$ cat config.mk
export PLATFORM = ihp-sg13g2
export DESIGN_NAME = temp_bcd_converter
export DESIGN_NICKNAME = d
export VERILOG_FILES = /design/src/rtl/temp_bcd_converter.sv
export SDC_FILE = /design/constraint.sdc
export NUM_CORES = 1
export LEC_CHECK = 0
export BUFFER_PORTS_ARGS = -buffer_cell sg13g2_buf_2
export CORE_MARGIN = 22
export CORE_UTILIZATION = 50
export DETAILED_ROUTE_END_ITERATION = 16
export PLACE_DENSITY = 0.72
export SYNTH_ARGS = -nofsm -noshare
export SYNTH_HDL_FRONTEND = slang
export SYNTH_SLANG_ARGS = --single-unit
$ cat constraint.sdc
create_clock -name CLK -period 3.46 [get_ports CLK]
set_input_delay 0.173 -clock CLK [delete_from_list [all_inputs] [get_ports CLK]]
set_output_delay 0.173 -clock CLK [all_outputs]
set_load 0.005 [all_outputs]
$ cat src/rtl/temp_bcd_converter.sv
// Signed 12-bit sensor temperature to sign + BCD (hundreds/tens/ones/tenths) via iterative double-dabble.
// Optional tenths digit: define TEMP_FRAC_EN to enable; otherwise bcd_tenth is tied to 0.
module temp_bcd_converter #(
    parameter int INT_BITS    = 8,
    parameter int SHIFT_CNT_W = 3
) (
    input  logic       CLK,
    input  logic       RST,
    input  logic [7:0] MSB,
    input  logic [7:0] LSB,
    input  logic       valid,
    output logic       busy,
    output logic       done,
    output logic       sign,
    output logic [3:0] bcd_hund,
    output logic [3:0] bcd_tens,
    output logic [3:0] bcd_ones,
    output logic [3:0] bcd_tenth
);

    localparam int BCD_W = 12;

    localparam logic [1:0] ST_IDLE  = 2'd0;
    localparam logic [1:0] ST_ABS   = 2'd1;
    localparam logic [1:0] ST_SHIFT = 2'd2;
    localparam logic [1:0] ST_DONE  = 2'd3;

    localparam logic [SHIFT_CNT_W-1:0] LAST_SHIFT = SHIFT_CNT_W'(INT_BITS - 1);

    function automatic logic [3:0] dd_adjust(input logic [3:0] nib);
        return (nib >= 4'd5) ? nib + 4'd3 : nib;
    endfunction

    logic [1:0]             state_q,  state_d;
    logic [11:0]            raw_q,    raw_d;
    logic                   neg_q,    neg_d;
    logic                   nz_q,     nz_d;
    logic [INT_BITS-1:0]    int_sr_q, int_sr_d;
    logic [BCD_W-1:0]       bcd_q,    bcd_d;
    logic [SHIFT_CNT_W-1:0] cnt_q,    cnt_d;
    logic                   done_q,   done_d;
    logic                   sign_q,   sign_d;
    logic [3:0]             hund_q,   hund_d;
    logic [3:0]             tens_q,   tens_d;
    logic [3:0]             ones_q,   ones_d;
`ifdef TEMP_FRAC_EN
    logic [3:0]             frac_q,   frac_d;
    logic [3:0]             tenth_q,  tenth_d;
    logic [3:0]             frac_mag;
`endif

    logic [INT_BITS-1:0] int_mag;
    logic [BCD_W-1:0]    bcd_adj;
    logic [BCD_W-1:0]    bcd_shift;
    logic [INT_BITS-1:0] sr_shift;

    // The low LSB nibble carries no temperature data.
    logic unused_lsb;
    assign unused_lsb = ^LSB[3:0];

    // Integer magnitude straight from the raw word: for negatives, ~x+1 only carries
    // into the integer part when the fractional nibble is zero.
    assign int_mag = raw_q[11]
                   ? (~raw_q[11:4] + {{(INT_BITS-1){1'b0}}, ~|raw_q[3:0]})
                   : raw_q[11:4];
`ifdef TEMP_FRAC_EN
    assign frac_mag = raw_q[11] ? (~raw_q[3:0] + 4'd1) : raw_q[3:0];
`endif

    assign bcd_adj   = {dd_adjust(bcd_q[11:8]), dd_adjust(bcd_q[7:4]), dd_adjust(bcd_q[3:0])};
    assign bcd_shift = {bcd_adj[BCD_W-2:0], int_sr_q[INT_BITS-1]};
    assign sr_shift  = {int_sr_q[INT_BITS-2:0], 1'b0};

    always_comb begin
        // NOTE: every _d gets a hold default first so no path through the case infers a latch.
        state_d  = state_q;
        raw_d    = raw_q;
        neg_d    = neg_q;
        nz_d     = nz_q;
        int_sr_d = int_sr_q;
        bcd_d    = bcd_q;
        cnt_d    = cnt_q;
        done_d   = 1'b0;
        sign_d   = sign_q;
        hund_d   = hund_q;
        tens_d   = tens_q;
        ones_d   = ones_q;
`ifdef TEMP_FRAC_EN
        frac_d   = frac_q;
        tenth_d  = tenth_q;
`endif
        case (state_q)
            ST_IDLE: begin
                if (valid) begin
                    raw_d   = {MSB, LSB[7:4]};
                    state_d = ST_ABS;
                end
            end
            ST_ABS: begin
                neg_d    = raw_q[11];
                int_sr_d = int_mag;
                bcd_d    = '0;
                cnt_d    = '0;
`ifdef TEMP_FRAC_EN
                frac_d   = frac_mag;
                nz_d     = (int_mag != '0) || (frac_mag != 4'd0);
`else
                nz_d     = (int_mag != '0);
`endif
                state_d  = ST_SHIFT;
            end
            ST_SHIFT: begin
                bcd_d    = bcd_shift;
                int_sr_d = sr_shift;
                cnt_d    = cnt_q + 1'b1;
                if (cnt_q == LAST_SHIFT) begin
                    // Results land on the same edge as the final shift, i.e. on DONE entry.
                    state_d = ST_DONE;
                    done_d  = 1'b1;
                    sign_d  = neg_q & nz_q;
                    hund_d  = bcd_shift[11:8];
                    tens_d  = bcd_shift[7:4];
                    ones_d  = bcd_shift[3:0];
`ifdef TEMP_FRAC_EN
                    tenth_d = 4'(({4'd0, frac_q} * 8'd10) >> 4);
`endif
                end
            end
            ST_DONE: begin
                state_d = ST_IDLE;
            end
            default: begin
                state_d = ST_IDLE;
            end
        endcase
    end

    // NOTE: state registers use non-blocking assignments so every flop samples pre-edge values.
    always_ff @(posedge CLK or negedge RST) begin
        if (!RST) begin
            state_q  <= ST_IDLE;
            raw_q    <= '0;
            neg_q    <= 1'b0;
            nz_q     <= 1'b0;
            int_sr_q <= '0;
            bcd_q    <= '0;
            cnt_q    <= '0;
            done_q   <= 1'b0;
            sign_q   <= 1'b0;
            hund_q   <= '0;
            tens_q   <= '0;
            ones_q   <= '0;
`ifdef TEMP_FRAC_EN
            frac_q   <= '0;
            tenth_q  <= '0;
`endif
        end else begin
            state_q  <= state_d;
            raw_q    <= raw_d;
            neg_q    <= neg_d;
            nz_q     <= nz_d;
            int_sr_q <= int_sr_d;
            bcd_q    <= bcd_d;
            cnt_q    <= cnt_d;
            done_q   <= done_d;
            sign_q   <= sign_d;
            hund_q   <= hund_d;
            tens_q   <= tens_d;
            ones_q   <= ones_d;
`ifdef TEMP_FRAC_EN
            frac_q   <= frac_d;
            tenth_q  <= tenth_d;
`endif
        end
    end

    assign busy     = (state_q != ST_IDLE);
    assign done     = done_q;
    assign sign     = sign_q;
    assign bcd_hund = hund_q;
    assign bcd_tens = tens_q;
    assign bcd_ones = ones_q;
`ifdef TEMP_FRAC_EN
    assign bcd_tenth = tenth_q;
`else
    assign bcd_tenth = 4'd0;
`endif

endmodule
-- Yosys cells after proc, flatten, opt, wreduce, memory -nomap -nowiden
Cells that the tools add are included.
Widths: inputs -> output; s select.
- register bits after elaboration: 53
- input port bits: 19
- logic and storage cells: 49
- reductions and logical operators: 9
- equal/unequal tests: 6
- magnitude comparators: 3
- multiplexer cells: 12
- bitwise gates (word level): 2
- add/subtract/negate cells: 5
- operators with widths (operator ; number):
    $pmux 12 s2 ; 1
    $pmux 8 s2 ; 1
    $ge 4x3->1 const B ; 3
    $add 4x2->4 const B ; 2
    $add 8x1->8 ; 1
    $mux 4 ; 2
    $mux 8 ; 1
    $not 8->8 ; 1
    $pmux 2 s4 ; 1
    $reduce_bool 8->1 ; 1
    $pmux 3 s2 ; 1
    $reduce_and 2->1 ; 3
    $eq 2x2->1 const B ; 2
    $mux 2 ; 2
    $ne 2x2->1 const B ; 2
    $reduce_bool 2->1 ; 2
    $reduce_or 4->1 ; 1
    $add 3x1->3 const B ; 1
    $add 3x2->3 const B ; 1
    $eq 3x3->1 const B ; 1
    $mux 3 ; 1
    $eq 2x1->1 const B ; 1
    $logic_not 2->1 ; 1
    $mux 1 ; 2
    2 further kinds ; 2

-- Longest topological paths before layout
Gate-level depths: netlist (run 1).
- word-level depth: 5
- gate-level depth with buffers: 7
- depth with buffers taken out: 5

-- Worst setup path before layout (run 1)
Ideal clock, no wire load.
- path type: reg2reg
- from: reg raw_q[4]
- to: reg int_sr_q[6]
- required time: 3.341 ns
- path slack: 2.355 ns
- setup time: 0.119 ns
- arrival: 0.985 ns
- cell stages (with the launch flop): 6
- cell sequence: dfrbpq_1 -> or4_2 -> or4_1 -> a221oi_1 -> a21oi_1 -> or2_1
- cells in the longest elaborated chain, start to end: 4
- ends and longest elaborated chain (what ; line ; text):
    from (decl) ; 35 ; logic [11:0] raw_q, raw_d;
    from (signal assigned) ; 159 ; raw_q <= raw_d;
    $not 8->8 ; 64 ; ? (~raw_q[11:4] + {{(INT_BITS-1){1'b0}}, ~|raw_q[3:0]})
    $add 8x1->8 ; 64 ;
    $mux 8 ; 64 ;
    $pmux 8 s2 ; 92 ; case (state_q)
    to (signal assigned) ; 162 ; int_sr_q <= int_sr_d;
    to (decl) ; 38 ; logic [INT_BITS-1:0] int_sr_q, int_sr_d;
Every way passes these cells.
A chain may end at the register's enable or synchronous reset.

-- Worst setup path after layout (run 1)
- from: reg state_q[1]
- to: reg ones_q[1], in the netlist bcd_ones[1]
- cells in the longest elaborated chain, start to end: 2
- ends and longest elaborated chain (what ; line ; text):
    from (decl) ; 34 ; logic [1:0] state_q, state_d;
    from (signal assigned) ; 158 ; state_q <= state_d;
    $eq 2x2->1 ; 92 ;
    $reduce_and 2->1 (no source line) ; n/a ;
    to (signal assigned) ; 169 ; ones_q <= ones_d;
    to (decl) ; 45 ; logic [3:0] ones_q, ones_d;
Every way passes these cells.

==> metrics.yaml, run 1 <==
status: "finished, final reports clean"
cts_made_buffers: 9
r2r-end: "bcd_ones[1]$_DFFE_PN0P_"
path_clk_slew_ps: 50
synth_area_leaders: "dfrbpq_1, o21ai_1, mux2_1, nor2_1, a21oi_1"
viasPerCell: 6.13
drcViolationCount: 0
synth-seq-cells: 53
drv_fanout: 0
worstReg2RegStart: "state_q[1]$_DFFE_PN0P_"
ys.flop_type: "dfrbpq_1"
path_class: "reg2reg"
skew_ps: 8.59
finalCritPeriodShare: 0.457
die_height_um: 145
yosysMostFrequentCell: "dfrbpq_1"
drtAntennaViolNets: 0
clk_path_buf_depth: 2
power_mw: 2.24
power_leakage_nw: 295
vias: 2230
ioPinCount: 38
fillers: 547
hold_path.class: "in2async"
cp-end-kind: "register"
crit_top_cell: "buf_1"
min_period_ps: 1580
slew_headroom: 0.840
critPathLaunch: "state_q[1]$_DFFE_PN0P_"
critPathMaxStageDelay_ps: 370
layout.nets: 382
wl_metal2_um: 4750
first_global_vias: 2257
clk_latency_ps: 230
crit_slowest_cell: "nor2_1"
numPortBuffers: 29
syn-cell-area_um2: 5090
ys_warn_count: 1
antenna_found_initial: 0
htreeDepth: 3
synth.distinct_cells: 31
die_w_um: 145
clock_sinks: 53
reg2reg_slack_ps: 1880
ir_drop_mv: 2.67
hold_viol: 0
crit_chain: "buf_1, nand3_1, nor2_1, buf_1, mux2_1"
syn2layout_area_growth_pct: 9.03
grt_pass1_wl_um: 13400
final_layout_size_suffix_gt1_frac: 0.115
drt_iter0_markers: 144
postCtsSetupRepairBufs: 0
worstPathRequired_ps: 3580
syn_inst: 312
finalSetupTns_ps: 0
rsz0062_at_grt: "no"
start_kind: "register"
num_rows: 26
hold_buffers: 0
crit_path_end: "bcd_ones[1]$_DFFE_PN0P_"
cts.repair.resized: 0
core-area_um2: 9860
tap_cells: 0
wl_per_cell_um: 22.6
die-area_um2: 21000
totalWireLength_um: 8220
finalSetupViolCount: 0
initial_core_util: 0.516
metal3_length_um: 3390
dr.pass1.iters: 4
critical_path.max_fanout: 8
gp_congestion: 0.497
cts_tree: "done"
overflow: 0
wl_metal4_um: 82
grt_max_degree: 9
multi_input_area_um2: 2180
reg2reg_depth: 5
synth_top_area_share: 0.511
p_per_area_nw_per_um2: 405
hpwl_um: 6240
maxCapViolCount: 0
worst_slew_pin_slew_ps: 402
root_buffer: "buf_4"
yosysSeqAreaShare: 0.511
seq_area_um2: 2600
maxSlewViolCount: 0
yosys-top-cells-count: "dfrbpq_1, o21ai_1, nor2_1, a21oi_1, nand2_1"
syn_avg_cell_area_um2: 16.3
post-synth-top-area-cell: "dfrbpq_1"
max_clock_freq_ghz: 0.633
worst_ep_arrival_time_ps: 1700
antenna_cells: 0
grtUsageTotal: 0.0548
per-stage QoR:
step                instance area [um2]  utilization  hold WS [ps]  std cells  setup WS (ps)
global placement                   5400        0.547           284        352           1910
detailed placement                 5400        0.547           286        352           1910
global route                       5540        0.562           103        364           1760
finish                             5540        0.562           129        364           1880
floorplan                          5110            -           266        315           2360
CTS                                5540        0.562           116        364           1890
placed cells by master, fill, tap and decap left out, types with 2 or more instances in the layout:
cell type | netlist | routed
a21oi_1 | 26 | 26
a22oi_1 | 9 | 9
or4_1 | 2 | 2
tielo | 1 | 4
and2_1 | 6 | 6
dfrbpq_1 | 53 | 53
inv_1 | 17 | 20
o21ai_1 | 47 | 47
mux2_1 | 20 | 20
nand2_1 | 24 | 24
a221oi_1 | 2 | 2
buf_2 | 4 | 29
a21o_1 | 3 | 3
nor2_1 | 34 | 34
buf_4 | 1 | 9
nand3_1 | 8 | 8
nor3_1 | 6 | 6
xnor2_1 | 5 | 5
or2_1 | 6 | 6
nand2b_1 | 6 | 6
buf_1 | 18 | 32
xor2_1 | 5 | 5
worst min-delay path by stage:
| stage | from | endpoint |
|---|---|---|
| global route | LSB[5] | raw_q[1]$_DFFE_PN0P_ |
| detailed placement | neg_q$_DFFE_PN0P_ | sign$_DFFE_PN0P_ |
| floorplan | RST | bcd_hund[0]$_DFFE_PN0P_ |
| finish | RST | raw_q[7]$_DFFE_PN0P_ |
| global placement | neg_q$_DFFE_PN0P_ | sign$_DFFE_PN0P_ |
| CTS | RST | raw_q[7]$_DFFE_PN0P_ |
flip-flops by register name, indices dropped and copies added, names as in the netlist:
name and flops:
nz_q 1, state_q 2, bcd_tens 4, bcd_ones 4
bcd_hund 4, sign 1, neg_q 1, bcd_q 12
raw_q 12, int_sr_q 8, done 1, cnt_q 3
routing by layer:
| metal | vias up | share of wire | track usage |
|---|---|---|---|
| Metal1 | 1206 | - | - |
| Metal2 | 1006 | 0.58 | 0.144 |
| Metal3 | 18 | 0.41 | 0.0827 |
| Metal4 | 0 | 0.010 | 0 |
| Metal5 | - | 0 | 0 |
critical path: cells and delay by family (launching register included):
kind	cells	cell delay, ps
buffers and inverters	2	450
DFF	1	250
muxes	1	200
and+or+nand+nor	2	560
cell families (layout without fill, tap and decap cells):
kind of cell | Yosys count | count (layout) | share of synthesized area
XOR/XNOR | 10 | 10 | 0.0285
AND/OR/NAND/NOR | 99 | 99 | 0.163
flip-flops | 53 | 53 | 0.511
buffers and inverters | 41 | 90 | 0.0585
AO/OA/AOI/OAI | 87 | 87 | 0.163
other | 1 | 4 | 0.00143
multiplexers | 21 | 21 | 0.0753
where the power goes:
| part | switching [mW] | internal [mW] |
|---|---|---|
| Clock | 0.131 | 0.0986 |
| Sequential | 0.130 | 1.17 |
| Combinational | 0.377 | 0.334 |
final cells by class:
| class | count | area share |
|---|---|---|
| clock buffer | 9 | 0.0236 |
| clock inverter | 3 | 0.00295 |
| inverter | 17 | 0.0167 |
| multi-input combinational | 217 | 0.394 |
| sequential | 53 | 0.468 |
| tie | 4 | 0.00524 |
| timing repair buffer | 61 | 0.0893 |
(Power assumes the default switching activity.)
==> run 2, diff against run 1 <==
--- a/config.mk
+++ b/config.mk
@@ -5,11 +5,12 @@
 export SDC_FILE = /design/constraint.sdc
 export NUM_CORES = 1
 export LEC_CHECK = 0
+export ABC_AREA = 1
 export BUFFER_PORTS_ARGS = -buffer_cell sg13g2_buf_2
 export CORE_MARGIN = 22
 export CORE_UTILIZATION = 50
 export DETAILED_ROUTE_END_ITERATION = 16
-export PLACE_DENSITY = 0.72
+export PLACE_DENSITY = 0.73
 export SYNTH_ARGS = -nofsm -noshare
 export SYNTH_HDL_FRONTEND = slang
 export SYNTH_SLANG_ARGS = --single-unit
==> constraint.sdc (replaced) <==
create_clock -name CLK -period 1.6 [get_ports CLK]
set_input_delay 0.08 -clock CLK [delete_from_list [all_inputs] [get_ports CLK]]
set_output_delay 0.08 -clock CLK [all_outputs]
set_load 0.005 [all_outputs]
==> run 2 against run 1 <==
  * Combinational power grew 60%
  * Global-route usage is 0.26 points lower
  * Worst setup slack got worse by 1500 ps
  * Clock power increased by 110%
  * Count of clock-buffer cells in the layout unchanged
  * Via count is 21% lower
  * Power rose by 90%
  * Critical path depth grew 2
  * Critical endpoint is now bcd_hund[2]$_DFFE_PN0P_
  * Largest cell class unchanged
  * Highest routed layer unchanged
==> metrics.yaml, run 2 <==
status: "finished, final reports clean"
cts_made_buffers: 9  # unchanged
syn-cell-area_um2: 4430  # -13%
reg2reg_slack_ps: 360  # -1520 ps
ir_drop_mv: 8.45  # +220%
die-area_um2: 19100  # -9.1%
grtUsageTotal: 0.0522  # -0.00256
fillers: 455  # -17%
synth_area_leaders: "dfrbpq_1, o21ai_1, nand2_1, mux2_1, nor2_1"
ys_warn_count: 1  # unchanged
critPathLaunch: "state_q[1]$_DFFE_PN0P_"
hold_path.class: "in2reg"
path_class: "reg2reg"
critical_path.max_fanout: 7  # -1
die_w_um: 138  # -4.7%
final_layout_size_suffix_gt1_frac: 0.156  # +0.0407
worst_slew_pin_slew_ps: 226  # -176 ps
worst_ep_arrival_time_ps: 1360  # -340 ps
min_from: "MSB[6]"
finalCritPeriodShare: 0.777  # +0.320
yosysSeqAreaShare: 0.586  # +0.0757
htreeDepth: 3  # unchanged
cts.repair.resized: 0  # unchanged
gp_congestion: 0.500  # +0.48%
maxSlewViolCount: 0  # unchanged
numPortBuffers: 29  # unchanged
syn_avg_cell_area_um2: 17.1  # +4.9%
dr.pass1.iters: 4  # unchanged
finalSetupTns_ps: 0  # unchanged
num_rows: 24  # -7.7%
clk_latency_ps: 230  # about the same
r2r-end: "bcd_hund[2]$_DFFE_PN0P_"
hpwl_um: 5350  # -14%
totalWireLength_um: 6760  # -18%
initial_core_util: 0.522  # +0.00575
hold_depth: 3
post-synth-top-area-cell: "dfrbpq_1"
whs_ps: 21.5  # -108 ps
core-area_um2: 8490  # -14%
vias: 1759  # -21%
path_clk_slew_ps: 50  # about the same
pwr-share-seq: 0.619  # +0.038
syn_inst: 259  # -17%
pwr-share-comb: 0.267  # -0.050
ioPinCount: 38  # unchanged
syn2layout_area_growth_pct: 11.5
maxCapViolCount: 0  # unchanged
synth.distinct_cells: 25  # -19%
drcViolationCount: 0  # unchanged
antenna_found_initial: 0  # unchanged
cp-end-kind: "register"
overflow: 0  # unchanged
viasPerCell: 5.60  # -8.6%
min_period_ps: 1240  # -337 ps
clkPwrFrac: 0.113  # +0.011
clk_path_buf_depth: 2  # unchanged
rsz0062_at_grt: "no"
power_leakage_nw: 247  # -16%
drv_fanout: 0  # unchanged
p_sw_mw: 1.11  # +74%
final_common_cell: "dfrbpq_1"
yosys-top-cells-count: "dfrbpq_1, nand2_1, o21ai_1, inv_1, nor2_1"
root_buffer: "buf_4"
hold_viol: 0  # unchanged
final_cell_mix: "dfrbpq_1, nand2_1, o21ai_1"
finalSetupViolCount: 0  # unchanged
layout.nets: 332  # -13%
tap_cells: 0  # unchanged
synth-seq-cells: 53  # unchanged
yosysMostFrequentCell: "dfrbpq_1"
skew_ps: 4.36  # -4.22 ps
p_int_mw: 3.14  # +96%
reg2reg_depth: 7  # +2
cts_tree: "done"
slew_headroom: 0.910  # +0.0701
switching_share: 0.261  # -0.0227
drt_iter0_markers: 94  # -35%
p_per_area_nw_per_um2: 861  # +110%
wl_per_cell_um: 21.5  # -4.6%
holdPathEnd: "raw_q[10]$_DFFE_PN0P_"
grt_max_degree: 9  # unchanged
first_global_vias: 1820  # -19%
worstReg2RegStart: "state_q[1]$_DFFE_PN0P_"
die_height_um: 138  # -4.7%
grt_pass1_wl_um: 11300  # -15%
synth_top_area_share: 0.586  # +0.0757
antenna_cells: 0  # unchanged
top_regs: "bcd_q (12), raw_q (12), int_sr_q (8)"
worstPathRequired_ps: 1720  # -1860 ps
max_clock_freq_ghz: 0.805  # +27%
ys.flop_type: "dfrbpq_1"
drtAntennaViolNets: 0  # unchanged
start_kind: "register"
clock_sinks: 53  # unchanged
[run 2: worst max path at each step]
stage                                    to  cells past startpoint  slack, ps
floorplan                  nz_q$_DFFE_PN0P_                     10        580
detailed placement  bcd_hund[3]$_DFFE_PN0P_                      7        350
global placement    bcd_hund[1]$_DFFE_PN0P_                      7        390
CTS                 bcd_hund[2]$_DFFE_PN0P_                      7        340
global route        bcd_hund[2]$_DFFE_PN0P_                      7        230
finish              bcd_hund[2]$_DFFE_PN0P_                      7        360
[run 2: cell families (layout without fill, tap and decap cells)]
kind of cell / after synthesis / after routing / share of synthesized area
xor+xnor: 9 / 9 / 0.0295
buf+inv: 43 / 95 / 0.0606
mux: 11 / 11 / 0.0455
other cells: 1 / 4 / 0.00164
simple gates: 85 / 85 / 0.156
flops: 53 / 53 / 0.586
compound gates: 57 / 57 / 0.121
[run 2: final cells by class]
type | count | area [um2] | area share
Clock inverter | 3 | 16.3 | 0.00331
Tie cell | 4 | 29.0 | 0.00588
Inverter | 31 | 171 | 0.0345
Clock buffer | 9 | 131 | 0.0265
Multi-Input combinational cell | 162 | 1560 | 0.315
Sequential cell | 53 | 2600 | 0.526
Timing Repair Buffer | 52 | 439 | 0.0889
[run 2: metal layers]
layer	share of wire	global-route usage	wire length, um
Metal2	0.57	0.137	3830
Metal3	0.42	0.0791	2860
Metal4	0.011	0.000243	74
Metal5	0	0	0
[run 2: metrics by stage]
stage / area (um2) / power [mW] / utilization / cells / setup slack (ps)
6_report: 4940 / 4.25 / 0.582 / 314 / 357
5_1_grt: 4940 / 4.53 / 0.582 / 314 / 231
4_1_cts: 4920 / 4.29 / 0.580 / 313 / 343
3_5_place_dp: 4780 / 3.81 / 0.562 / 301 / 353
3_3_place_gp: 4780 / 3.76 / 0.562 / 301 / 390
2_1_floorplan: 4450 / 3.44 / - / 262 / 584
[run 2: critical path: stages, from the launching register on]
cell and delay, ps:
dfrbpq_1 190, inv_1 50, nor2_2 100, inv_2 90, nor3_1 130, buf_1 180, buf_1 200, mux2_1 190
[run 2: power by group through the flow]
stage | Sequential [mW] | Clock [mW] | Combinational, mW
2_1_floorplan | 2.63 | 0 | 0.809
3_3_place_gp | 2.65 | 0 | 1.11
3_5_place_dp | 2.66 | 0 | 1.15
4_1_cts | 2.64 | 0.498 | 1.15
5_1_grt | 2.67 | 0.546 | 1.31
6_report | 2.63 | 0.482 | 1.14
[run 2: repair_timing]
| action | CTS | global route |
|---|---|---|
| hold endpoints to repair | 0 | 1 |
| setup buffers | 0 | 0 |
| hold buffers | 0 | 1 |
==> run 3, diff against run 2 <==
==> constraint.sdc (replaced) <==
create_clock -name CLK -period 1.25 [get_ports CLK]
set_input_delay 0.0625 -clock CLK [delete_from_list [all_inputs] [get_ports CLK]]
set_output_delay 0.0625 -clock CLK [all_outputs]
set_load 0.005 [all_outputs]
==> run 3 against run 2 <==
  * Maximum frequency rose by 4.4%
  * Final area rose by 5.3%
  * Critical path depth rose by 4
  * Flip-flop and latch count did not move
  * Critical path type unchanged
  * Utilization rose by 3.1 points
  * Critical endpoint is now nz_q$_DFFE_PN0P_
==> metrics.yaml, run 3 (same netlist as run 2, synthesis figures left out) <==
worst_slew_pin_slew_ps: 218  # -7.71 ps
path_clk_slew_ps: 50  # about the same
tap_cells: 0  # unchanged
final_common_cell: "dfrbpq_1"
slew_headroom: 0.913  # +0.00308
min_from: "LSB[5]"
viasPerCell: 5.61  # +0.17%
grtUsageTotal: 0.0519  # -0.000315
worstPathRequired_ps: 1370  # -350 ps
worst_ep_arrival_time_ps: 1310  # -50 ps
maxSlewViolCount: 0  # unchanged
path_class: "reg2reg"
cp-end-kind: "register"
hold_depth: 2  # -1
reg2reg_slack_ps: 60  # -300 ps
root_buffer: "buf_4"
holdPathEnd: "raw_q[1]$_DFFE_PN0P_"
power_leakage_nw: 239  # -3.3%
ir_drop_mv: 12.9  # +53%
die-area_um2: 19100  # unchanged
vias: 1863  # +5.9%
wl_metal2_um: 3970  # +3.5%
place_inst: 304  # +1.0%
totalWireLength_um: 6930  # +2.4%
antenna_found_initial: 0  # unchanged
finalSetupViolCount: 0  # unchanged
layout.nets: 350  # +5.4%
antenna_cells: 0  # unchanged
rsz0062_at_grt: "yes"
stdcell_count: 332  # +5.7%
numPortBuffers: 29  # unchanged
finalCritPeriodShare: 0.953  # +0.176
cts_tree: "done"
die_w_um: 138  # unchanged
hold_viol: 0  # unchanged
drt_iter0_markers: 132  # +40%
overflow: 0  # unchanged
r2r-end: "nz_q$_DFFE_PN0P_"
final_layout_size_suffix_gt1_frac: 0.187  # +0.0307
grt_max_degree: 9  # unchanged
initial_core_util: 0.522  # unchanged
clk_latency_ps: 240  # about the same
gp_congestion: 0.500  # about the same
ioPinCount: 38  # unchanged
maxCapViolCount: 0  # unchanged
final_cell_mix: "dfrbpq_1, nand2_1, o21ai_1"
skew_ps: 8.38  # +4.01 ps
hold_path.class: "in2reg"
hpwl_um: 5280  # -1.2%
dr.pass1.iters: 4  # unchanged
min_period_ps: 1190  # -52.1 ps
clock_sinks: 53  # unchanged
start_kind: "register"
pre_cts_ws_ps: 99.8  # -253 ps
wl_per_cell_um: 20.9  # -3.1%
die_height_um: 138  # unchanged
reg2reg_depth: 11  # +4
core-area_um2: 8490  # unchanged
max_clock_freq_ghz: 0.840  # +4.4%
clk_path_buf_depth: 2  # unchanged
p_per_area_nw_per_um2: 1080  # +25%
htreeDepth: 3  # unchanged
critical_path.max_fanout: 3  # -4
metal3_length_um: 2820  # -1.1%
cts_made_buffers: 9  # unchanged
finalWorstSetupSlack_ps: 59.2  # -298 ps
syn2layout_area_growth_pct: 17.5
top_regs: "bcd_q (12), raw_q (12), int_sr_q (8)"
drtAntennaViolNets: 0  # unchanged
num_rows: 24  # unchanged
grt_pass1_wl_um: 11200  # -0.95%
status: "finished, final reports clean"
first_global_vias: 1832  # +0.66%
fillers: 421  # -7.5%
drcViolationCount: 0  # unchanged
wl_metal4_um: 136  # +84%
drv_fanout: 0  # unchanged
worstReg2RegStart: "raw_q[3]$_DFFE_PN0P_"
-- run 3: repair_timing --
action / 4_1_cts / 5_1_grt
hold endpoints to repair: 8 / 1
hold buffers: 8 / 1
setup buffers: 0 / 7
resized for setup: 0 / 7
endpoints found under the setup margin: 0 / 1
-- run 3: critical path, cell delays in order, from the launching register on --
cell,delay (ps)
dfrbpq_2,190
nor2_2,60
nand3_1,80
buf_4,100
nor3_2,120
buf_1,100
nor2_1,40
xnor2_1,110
nor2_1,70
nand3_1,100
nor2_2,80
nor2b_2,30
-- run 3: cell type report --
type / count / area [um2] / area share
tie cells: 4 / 29.0 / 0.00558
clock inverters: 3 / 16.3 / 0.00314
flip-flops and latches: 53 / 2600 / 0.501
multi-input cells: 162 / 1570 / 0.301
clock buffers: 9 / 131 / 0.0251
repair buffers: 70 / 684 / 0.131
inverters: 31 / 171 / 0.0328
-- run 3: stage by stage --
step | hold WS (ps) | power (mW) | area (um2) | TNS, ps | util
2_1_floorplan | 160 | 4.40 | 4450 | 0 | -
4_1_cts | 7.17 | 5.57 | 5110 | 0 | 0.601
5_1_grt | 8.09 | 5.93 | 5200 | -39.9 | 0.613
6_report | 28.3 | 5.59 | 5200 | 0 | 0.613
3_3_place_gp | 237 | 4.88 | 4830 | 0 | 0.569
3_5_place_dp | 240 | 4.95 | 4830 | 0 | 0.569
-- run 3: worst max-delay path by stage --
stage	from	endpoint	slack [ps]
after floorplan	raw_q[0]$_DFFE_PN0P_	nz_q$_DFFE_PN0P_	230
after global placement	raw_q[0]$_DFFE_PN0P_	nz_q$_DFFE_PN0P_	130
after detailed placement	raw_q[0]$_DFFE_PN0P_	nz_q$_DFFE_PN0P_	100
after CTS	raw_q[0]$_DFFE_PN0P_	nz_q$_DFFE_PN0P_	90
after global routing	raw_q[3]$_DFFE_PN0P_	nz_q$_DFFE_PN0P_	-40
final	raw_q[3]$_DFFE_PN0P_	nz_q$_DFFE_PN0P_	60
-- run 3: report_power, final --
| group | internal (mW) | switching [mW] |
|---|---|---|
| sequential | 3.17 | 0.224 |
| combinational | 0.690 | 0.890 |
| clock | 0.273 | 0.347 |
-- run 3: per-layer routing --
layer   share of wire  global-route usage  up-vias
Metal1              -                   -     1031
Metal5              0                   0        -
Metal2           0.57               0.139      805
Metal4          0.020            0.000973        0
Metal3           0.41              0.0758       27
